File: src/rtl/adc_spi_sampler.sv
// Continuous sampler for an ADC128S022-style 12-bit SPI ADC, with optional
// power-of-two averaging of consecutive conversions.
module adc_spi_sampler #(
  parameter int unsigned CLK_HZ   = 25_000_000,
  parameter int unsigned SCLK_DIV = 13,
  parameter int unsigned CHANNEL  = 0,
  parameter int unsigned AVG_LOG2 = 2,
  parameter int unsigned CS_GAP   = 16
) (
  input  logic        clk,
  input  logic        rst,
  input  logic        en,
  output logic        adc_cs_n,
  output logic        adc_sclk,
  output logic        adc_din,
  input  logic        adc_dout,
  output logic [11:0] d_signal,
  output logic        d_valid
);

  localparam int unsigned CNT_MAX = (SCLK_DIV > CS_GAP) ? SCLK_DIV : CS_GAP;
  localparam int unsigned CNT_W   = $clog2(CNT_MAX);
  localparam int unsigned ACC_W   = 12 + AVG_LOG2;
  localparam int unsigned SCNT_W  = AVG_LOG2 + 1;

  localparam logic [CNT_W-1:0]  DIV_TC    = CNT_W'(SCLK_DIV - 1);
  localparam logic [CNT_W-1:0]  GAP_TC    = CNT_W'(CS_GAP - 1);
  localparam logic [SCNT_W-1:0] SCNT_LAST = SCNT_W'((1 << AVG_LOG2) - 1);
  localparam logic [15:0]       CTRL      = {2'b00, 3'(CHANNEL), 11'd0};

  // Elaboration-time parameter sanity (ADC128S022 SCLK max is 3.2 MHz).
  if (SCLK_DIV < 2 || CS_GAP < 1 || AVG_LOG2 > 4 || CHANNEL > 7 ||
      (CLK_HZ / (2 * SCLK_DIV)) > 3_200_000) begin : g_bad_params
    $error("adc_spi_sampler: illegal parameter combination");
  end

  typedef enum logic [2:0] {IDLE, SETUP, SHIFT, HOLD, GAP} state_t;

  state_t             state_q;
  logic [CNT_W-1:0]   cnt_q;
  logic               half_q;
  logic [3:0]         bit_q;
  logic [11:0]        shreg_q;
  logic               done_q;
  logic [ACC_W-1:0]   acc_q;
  logic [SCNT_W-1:0]  scnt_q;
  logic               cs_n_q;
  logic               sclk_q;
  logic               din_q;
  logic [11:0]        dsig_q;
  logic               dval_q;
  logic [ACC_W-1:0]   acc_sum_d;

  // Only the low 12 bits of the 16-bit frame are kept; the leading zeros shift out.
  assign acc_sum_d = acc_q + ACC_W'(shreg_q);

  always_ff @(posedge clk) begin
    if (rst) begin
      state_q <= IDLE;
      cnt_q   <= '0;
      half_q  <= 1'b0;
      bit_q   <= '0;
      shreg_q <= '0;
      done_q  <= 1'b0;
      acc_q   <= '0;
      scnt_q  <= '0;
      cs_n_q  <= 1'b1;
      sclk_q  <= 1'b1;
      din_q   <= 1'b0;
      dsig_q  <= '0;
      dval_q  <= 1'b0;
    end else begin
      dval_q <= 1'b0;
      done_q <= 1'b0;

      // Accumulate the sample completed on the previous cycle.
      if (done_q) begin
        if (scnt_q == SCNT_LAST) begin
          dsig_q <= 12'(acc_sum_d >> AVG_LOG2);
          dval_q <= 1'b1;
          acc_q  <= '0;
          scnt_q <= '0;
        end else begin
          acc_q  <= acc_sum_d;
          scnt_q <= scnt_q + SCNT_W'(1);
        end
      end

      case (state_q)
        IDLE: begin
          if (en) begin
            state_q <= SETUP;
            cs_n_q  <= 1'b0;
            cnt_q   <= '0;
          end
        end
        SETUP: begin
          if (cnt_q == DIV_TC) begin
            state_q <= SHIFT;
            cnt_q   <= '0;
            half_q  <= 1'b0;
            bit_q   <= '0;
            sclk_q  <= 1'b0;
            din_q   <= CTRL[15];
          end else begin
            cnt_q <= cnt_q + CNT_W'(1);
          end
        end
        SHIFT: begin
          if (cnt_q == DIV_TC) begin
            cnt_q <= '0;
            if (!half_q) begin
              half_q  <= 1'b1;
              sclk_q  <= 1'b1;
              shreg_q <= {shreg_q[10:0], adc_dout};
              if (bit_q == 4'd15) begin
                done_q <= 1'b1;
              end
            end else if (bit_q == 4'd15) begin
              state_q <= HOLD;
            end else begin
              half_q <= 1'b0;
              sclk_q <= 1'b0;
              bit_q  <= bit_q + 4'd1;
              din_q  <= CTRL[4'd14 - bit_q];
            end
          end else begin
            cnt_q <= cnt_q + CNT_W'(1);
          end
        end
        HOLD: begin
          if (cnt_q == DIV_TC) begin
            state_q <= GAP;
            cs_n_q  <= 1'b1;
            cnt_q   <= '0;
          end else begin
            cnt_q <= cnt_q + CNT_W'(1);
          end
        end
        GAP: begin
          if (cnt_q == GAP_TC) begin
            cnt_q <= '0;
            if (en) begin
              state_q <= SETUP;
              cs_n_q  <= 1'b0;
            end else begin
              state_q <= IDLE;
            end
          end else begin
            cnt_q <= cnt_q + CNT_W'(1);
          end
        end
        default: begin
          state_q <= IDLE;
          cs_n_q  <= 1'b1;
          sclk_q  <= 1'b1;
          cnt_q   <= '0;
        end
      endcase
    end
  end

  assign adc_cs_n = cs_n_q;
  assign adc_sclk = sclk_q;
  assign adc_din  = din_q;
  assign d_signal = dsig_q;
  assign d_valid  = dval_q;

endmodule

File: config.mk
export PLATFORM = ihp-sg13g2
export DESIGN_NAME = adc_spi_sampler
export DESIGN_NICKNAME = d
export VERILOG_FILES = /design/src/rtl/adc_spi_sampler.sv
export SDC_FILE = /design/constraint.sdc
export NUM_CORES = 1
export LEC_CHECK = 0
export BUFFER_PORTS_ARGS = -buffer_cell sg13g2_buf_2
export CAP_MARGIN = 20
export CORE_MARGIN = 24
export CORE_UTILIZATION = 60
export CTS_BUF_LIST = sg13g2_buf_8
export DETAILED_ROUTE_END_ITERATION = 6
export GPL_TIMING_DRIVEN = 0
export PLACE_DENSITY_LB_ADDON = 0.3
export SLEW_MARGIN = 10
export SYNTH_ARGS = -nofsm -noshare
export SYNTH_HDL_FRONTEND = slang
export SYNTH_SLANG_ARGS = --single-unit
File: constraint.sdc
create_clock -name clk -period 2.74 [get_ports clk]
set_input_delay 0 -clock clk [delete_from_list [all_inputs] [get_ports clk]]
set_output_delay 0 -clock clk [all_outputs]
set_load 0.01 [all_outputs]
==> flow_summary.ini, run 1 <==
[outcome]
status = finished, violations left
violations = fanout limit

[min_path]
hold-path-cell-count = 3
holdPathEnd = state_q[0]
worstHoldPathType = in2reg
hp-start = rst

[clock_network]
post_cts_resized = 0
clock_latency_ns = 0.22
clkTransAtPathRegs_ns = 0.03
clockBufferDepth = 2
cts_setup_buffers = 0
numCtsBuffers = 17
clock-sinks = 57
cts-root-buf = buf_8
htreeDepth = 4
cts_hold_buffers = 1
cts_tree = built

[yosys]
yosys-top-cells-count = 60 x nand2_1, 57 x dfrbpq_1, 37 x nor2_1
ys_top_cells_by_area = dfrbpq_1 47%, nand2_1 7.4%, a21oi_1 5.5%
avgSynthCellArea_um2 = 15.1
yosysTopAreaCellShare = 0.472
synthFlopType = dfrbpq_1
synth_largest_area_cell = dfrbpq_1
ys_seq_area_frac = 0.472
ys_ff_latch = 57
syn_area_mm2 = 0.00592
yosysMostFrequentCell = nand2_1
yosys_warnings = 1
synth_cells = 392
synth_cell_types = 32

[job]
drv_cap = 0

[cells_and_area]
design_area_mm2 = 0.00704
area_growth_pct = 19.0
finalNetCount = 504
n_antenna_cell = 0
layout-drive-gt1-share = 0.0832

[power]
cellLeakagePower_nw = 180
peakVddDrop_mv = 2.09
p_per_area_mw_per_mm2 = 298

[timing]
holdWs_ns = 0.0160
finClkSkew_ns = 0.00275
maxClockFrequency_ghz = 0.551
min_period_ns = 1.82
fin_tns_setup_ns = 0
fin_crit_sh = 0.663
drv_fanout = 1
setup_viol = 0
slew_headroom = 0.836
rsz0062_at_grt = no
hold_viol = 0
drv_slew = 0
worstMarginPinSlew_ns = 0.412

[route]
wl_metal3_mm = 4.41
drt_iter0_drc = 194
wl_per_cell_um = 22.1
vias = 3054
wirelength_mm = 11.2
first_pass_iters = 4
route.metal4.wl_um = 923
vias_per_cell = 6.05
drc = 0
wl_metal2_mm = 5.80
ant_nets = 0

[floorplan]
core_mm2 = 0.00934
die_y_um = 147
num_tap_cells = 0
chipWidth_um = 147
start_util = 0.633
rows = 25
ios = 20
die-area_mm2 = 0.0217

[worst_setup_path]
rr_endpoint = acc_q[5]
rr_worst_depth = 11
path_buf_inv = 7
path_delay_family = buffers and inverters
worstPathMaxFanout = 8
path_cells = buf_1 > buf_1 > inv_1 > buf_2 > buf_1 > a21o_1 > buf_1 > buf_1 > a21oi_1 > nand2b_1 > a21oi_1
crit_arrival_ns = 1.90
cpMaxStageDelayCell = a21o_1
crit_top_cell = buf_1
max_stage_delay_ns = 0.24
cp-start-kind = flop
worstPathRequired_ns = 2.83
worstSetupEndpointType = flop
critPathKind = reg2reg
timing.rr.start = done_q
reg2reg_setup_slack_ns = 0.92

[global_routing]
grt_usage = 0.0760
antenna_found_initial = 0
overflow = 0
grt_pass1_vias = 2997
grt_first_pass_wirelength_mm = 18.4
grt_start_max_net_pins = 17

[placement]
portBuffers = 17
place_congestion = 0.476
placed_area_mm2 = 0.00659
place_hpwl_mm = 8.47
## worst register-to-register path, stage delays in order, from the launching register on
cell and delay (ns):
dfrbpq_1 0.17, buf_1 0.10, buf_1 0.18, inv_1 0.08
buf_2 0.11, buf_1 0.19, a21o_1 0.24, buf_1 0.14
buf_1 0.19, a21oi_1 0.13, nand2b_1 0.09, a21oi_1 0.09
## report_power, final
part | internal (mW) | switching (mW)
clock | 0.457 | 0.246
combinational | 0.0884 | 0.118
sequential | 1.17 | 0.0225
## layout by cell type (no fill, tap or decap), types with 16 or more instances in the layout
master    Yosys  layout
buf_1        15      30
buf_2         2      19
buf_8         1      18
nand2_1      60      60
a21oi_1      36      36
nor3_1       16      16
o21ai_1      27      27
inv_1        18      25
nor2_1       37      37
tiehi         1      57
dfrbpq_1     57      57
## per-stage QoR
| stage | power, mW | std cells | worst slack, ns | util |
|---|---|---|---|---|
| 2_1_floorplan | 1.35 | 448 | 1.35 | - |
| 3_3_place_gp | 1.39 | 465 | 1.17 | 0.693 |
| 3_5_place_dp | 1.40 | 480 | 0.989 | 0.705 |
| 4_1_cts | 2.10 | 505 | 0.952 | 0.754 |
| 5_1_grt | 2.18 | 505 | 0.766 | 0.754 |
| 6_report | 2.10 | 505 | 0.924 | 0.754 |
## state kept, by name, indices dropped and copies added, names as in the netlist
signal    flops
d_valid       1
shreg_q      12
state_q       3
scnt_q        3
done_q        1
acc_q        14
cnt_q         4
d_signal     12
adc_sclk      1
adc_cs_n      1
bit_q         4
half_q        1
## logic make-up (layout without fill, tap and decap cells)
kind of cell	count (synthesis)	after routing	synth area share
flip-flops	57	57	0.472
AND/OR/NAND/NOR	181	181	0.265
multiplexers	2	2	0.00613
other	2	58	0.00245
AO/OA/AOI/OAI	90	90	0.154
buffers and inverters	37	94	0.0445
XOR/XNOR	23	23	0.0564
## routing by layer
| metal | vias up | track usage | part of all wire |
|---|---|---|---|
| Metal5 | - | 0 | 0.0030 |
| Metal4 | 3 | 0.00592 | 0.083 |
| Metal3 | 135 | 0.111 | 0.39 |
| Metal2 | 1350 | 0.197 | 0.52 |
| Metal1 | 1566 | - | - |
## area by class of cell
class | instances | area, um2
Multi-Input combinational cell | 296 | 2850
Sequential cell | 57 | 2790
Fill cell | 428 | 2300
Tie cell | 58 | 421
Clock buffer | 17 | 401
Timing Repair Buffer | 33 | 279
Buffer | 19 | 165
Inverter | 18 | 98.0
Clock inverter | 7 | 38.1
## worst max-delay path by stage
stage | cells after the start | startpoint | slack, ns | to
6_report | 11 | done_q | 0.92 | acc_q[5]
4_1_cts | 11 | done_q | 0.95 | acc_q[5]
3_5_place_dp | 11 | done_q | 0.99 | acc_q[5]
3_3_place_gp | 8 | shreg_q[0] | 1.17 | acc_q[10]
5_1_grt | 11 | done_q | 0.77 | acc_q[5]
2_1_floorplan | 8 | shreg_q[0] | 1.35 | acc_q[10]
(Power assumes the default switching activity.)
==> inputs of run 2 (changes only) <==
--- a/config.mk
+++ b/config.mk
@@ -5,10 +5,11 @@
 export SDC_FILE = /design/constraint.sdc
 export NUM_CORES = 1
 export LEC_CHECK = 0
+export ABC_AREA = 1
 export BUFFER_PORTS_ARGS = -buffer_cell sg13g2_buf_2
 export CAP_MARGIN = 20
 export CORE_MARGIN = 24
-export CORE_UTILIZATION = 60
+export CORE_UTILIZATION = 55
 export CTS_BUF_LIST = sg13g2_buf_8
 export DETAILED_ROUTE_END_ITERATION = 6
 export GPL_TIMING_DRIVEN = 0
==> constraint.sdc (replaced) <==
create_clock -name clk -period 1.5 [get_ports clk]
set_input_delay 0 -clock clk [delete_from_list [all_inputs] [get_ports clk]]
set_output_delay 0 -clock clk [all_outputs]
set_load 0.01 [all_outputs]
==> run 2 against run 1 <==
- the flow finishes with violations (fanout limit, setup timing)
- global-route usage down 0.47 points
- fmax up 8.3%
- flip-flop and latch count unchanged
- critical endpoint is now acc_q[13]
- utilization down 2.3 points
- power up 80%
==> flow_summary.ini, run 2 <==
[timing]
drv_fanout = 1
slew_headroom = 0.891
setup_viol = 10
hold_viol = 0
drv_slew = 0
rsz0062_at_grt = yes
worstMarginPinSlew_ns = 0.274
finClkSkew_ns = 0.00525
fin_crit_sh = 1.12
min_period_ns = 1.68
holdWs_ns = 0.286
maxClockFrequency_ghz = 0.596
fin_ws_ns = -0.177
fin_tns_setup_ns = -1.17

[placement]
portBuffers = 17
place_hpwl_mm = 7.35
dp_slack_ns = -0.241
dp_cells = 455
place_congestion = 0.486

[global_routing]
grt_start_max_net_pins = 17
overflow = 0
grt_pass1_vias = 2815
grt_first_pass_wirelength_mm = 17.4
antenna_found_initial = 0
grt_usage = 0.0713

[clock_network]
cts-root-buf = buf_8
clock_latency_ns = 0.22
clock-sinks = 57
clkTransAtPathRegs_ns = 0.03
htreeDepth = 4
cts_tree = built
numCtsBuffers = 17
clockBufferDepth = 2

[floorplan]
rows = 25
start_util = 0.577
chipWidth_um = 147
die_y_um = 147
num_tap_cells = 0
die-area_mm2 = 0.0216
ios = 20
core_mm2 = 0.00934

[worst_setup_path]
reg2reg_setup_slack_ns = -0.18
rr_worst_depth = 18
rr_endpoint = acc_q[13]
worstSetupEndpointType = flop
worstPathMaxFanout = 3
cp-start-kind = flop
timing.rr.start = acc_q[0]
critPathKind = reg2reg
worstPathRequired_ns = 1.59
crit_arrival_ns = 1.76

[power]
cellLeakagePower_nw = 197
peakVddDrop_mv = 4.68
p_per_area_mw_per_mm2 = 554

[yosys]
synth_cells = 370
ys_top_cells_by_area = dfrbpq_1 52%, a21oi_1 9.3%, nand2_1 8.4%
yosys-top-cells-count = 62 x nand2_1, 57 x dfrbpq_1, 55 x a21oi_1
yosys_warnings = 1
synthFlopType = dfrbpq_1
yosysMostFrequentCell = nand2_1
ys_ff_latch = 57
synth_largest_area_cell = dfrbpq_1
syn_area_mm2 = 0.00539
yosysTopAreaCellShare = 0.518
avgSynthCellArea_um2 = 14.6
ys_seq_area_frac = 0.518
synth_cell_types = 25

[job]
drv_cap = 0

[outcome]
status = finished, violations left
violations = fanout limit, setup timing

[route]
wl_metal2_mm = 5.30
ant_nets = 0
route.metal4.wl_um = 861
vias = 2803
wl_per_cell_um = 20.5
vias_per_cell = 5.49
first_pass_iters = 4
wirelength_mm = 10.5
drc = 0
drt_iter0_drc = 218
wl_metal3_mm = 4.24

[cells_and_area]
final_common_cell = nand2_1
layout-drive-gt1-share = 0.131
final_cell_mix = 58 x nand2_1, 57 x tiehi, 56 x inv_1, 53 x dfrbpq_1, 51 x buf_1
area_growth_pct = 26.7
post-route-util = 0.731
top_register = acc_q
n_antenna_cell = 0
largest_register_ffs = 14
finalNonFillerCells = 511
finalNetCount = 510

[min_path]
hold-path-cell-count = 2
hp-start = scnt_q[2]
worstHoldPathType = reg2reg
holdPathEnd = scnt_q[2]
==> run 2: cell count changes after synthesis, sizes merged, moves of 7 or more <==
| cell | before | now |
|---|---|---|
| nor3 | 16 | 9 |
| nor2 | 37 | 27 |
| o21ai | 27 | 35 |
| xnor2 | 14 | 4 |
| a21oi | 36 | 55 |
| a21o | 8 | 1 |
| nand4 | 9 | 1 |
| inv | 18 | 49 |
| or2 | 8 | 1 |
| a221oi | 8 | 1 |
| nand2 | 60 | 70 |
| a22oi | 11 | 2 |
==> run 2: worst max-delay path, stage by stage, from the launching register on <==
cell	delay (ns)
dfrbpq_2	0.19
nand2_2	0.05
o21ai_1	0.14
nand2_1	0.10
nand2_2	0.05
nand2_2	0.05
nand2_2	0.04
nand2_2	0.05
nand3_1	0.07
nand3_1	0.13
nand2_1	0.08
nand3_1	0.11
nand2_2	0.06
nand2_2	0.06
nand2_2	0.05
nand3_1	0.12
nand2b_2	0.05
nand3_1	0.07
a21oi_1	0.08
==> run 2: cell type report <==
cell class / count / area (um2)
Sequential cell: 57 / 2800
Fill cell: 416 / 2520
Multi-Input combinational cell: 249 / 2300
Timing Repair Buffer: 61 / 506
Tie cell: 58 / 421
Clock buffer: 17 / 401
Inverter: 49 / 267
Buffer: 13 / 94.3
Clock inverter: 7 / 38.1
==> run 2: cells by family (layout without fill, tap and decap cells) <==
logic type      count (synthesis)  after routing  share of synthesized area
buf+inv                        62            147                     0.0670
xor+xnor                       14             14                     0.0377
other cells                     2             58                    0.00269
flops                          57             57                      0.518
simple gates                  141            141                      0.214
compound gates                 94             94                      0.161
==> run 2: routing by layer <==
metal | global-route usage | vias to the layer above | part of all wire
Metal1 | - | 1466 | -
Metal2 | 0.186 | 1213 | 0.50
Metal3 | 0.107 | 117 | 0.40
Metal4 | 0.00169 | 7 | 0.082
Metal5 | 0 | - | 0.0089
==> run 2: stage by stage <==
step	power [mW]	cell area, um2
final	3.78	6830
after CTS	3.78	6840
after detailed placement	2.49	6040
after global placement	2.47	5950
after global routing	3.94	6830
after floorplan	2.40	5800
==> run 2: how the worst max path moves through the flow <==
stage               start  depth (start not counted)         to
2_1_floorplan  shreg_q[0]                         18  acc_q[13]
3_3_place_gp   shreg_q[0]                         18  acc_q[13]
3_5_place_dp   shreg_q[0]                         18  acc_q[13]
4_1_cts        shreg_q[0]                         18  acc_q[13]
5_1_grt          acc_q[0]                         18  acc_q[13]
6_report         acc_q[0]                         18  acc_q[13]
==> run 2: report_power, final <==
part	internal (mW)	switching, mW
clock network	0.835	0.443
logic	0.114	0.226
registers	2.14	0.0309
total	3.08	0.700
==> run 2: timing repair <==
item	4_1_cts	5_1_grt
hold buffers	3	0
endpoints found under the hold margin	3	0
endpoints found under the setup margin	20	38
setup buffers	38	9
resized for setup	11	13
pin swaps	5	16
gates cloned	0	0
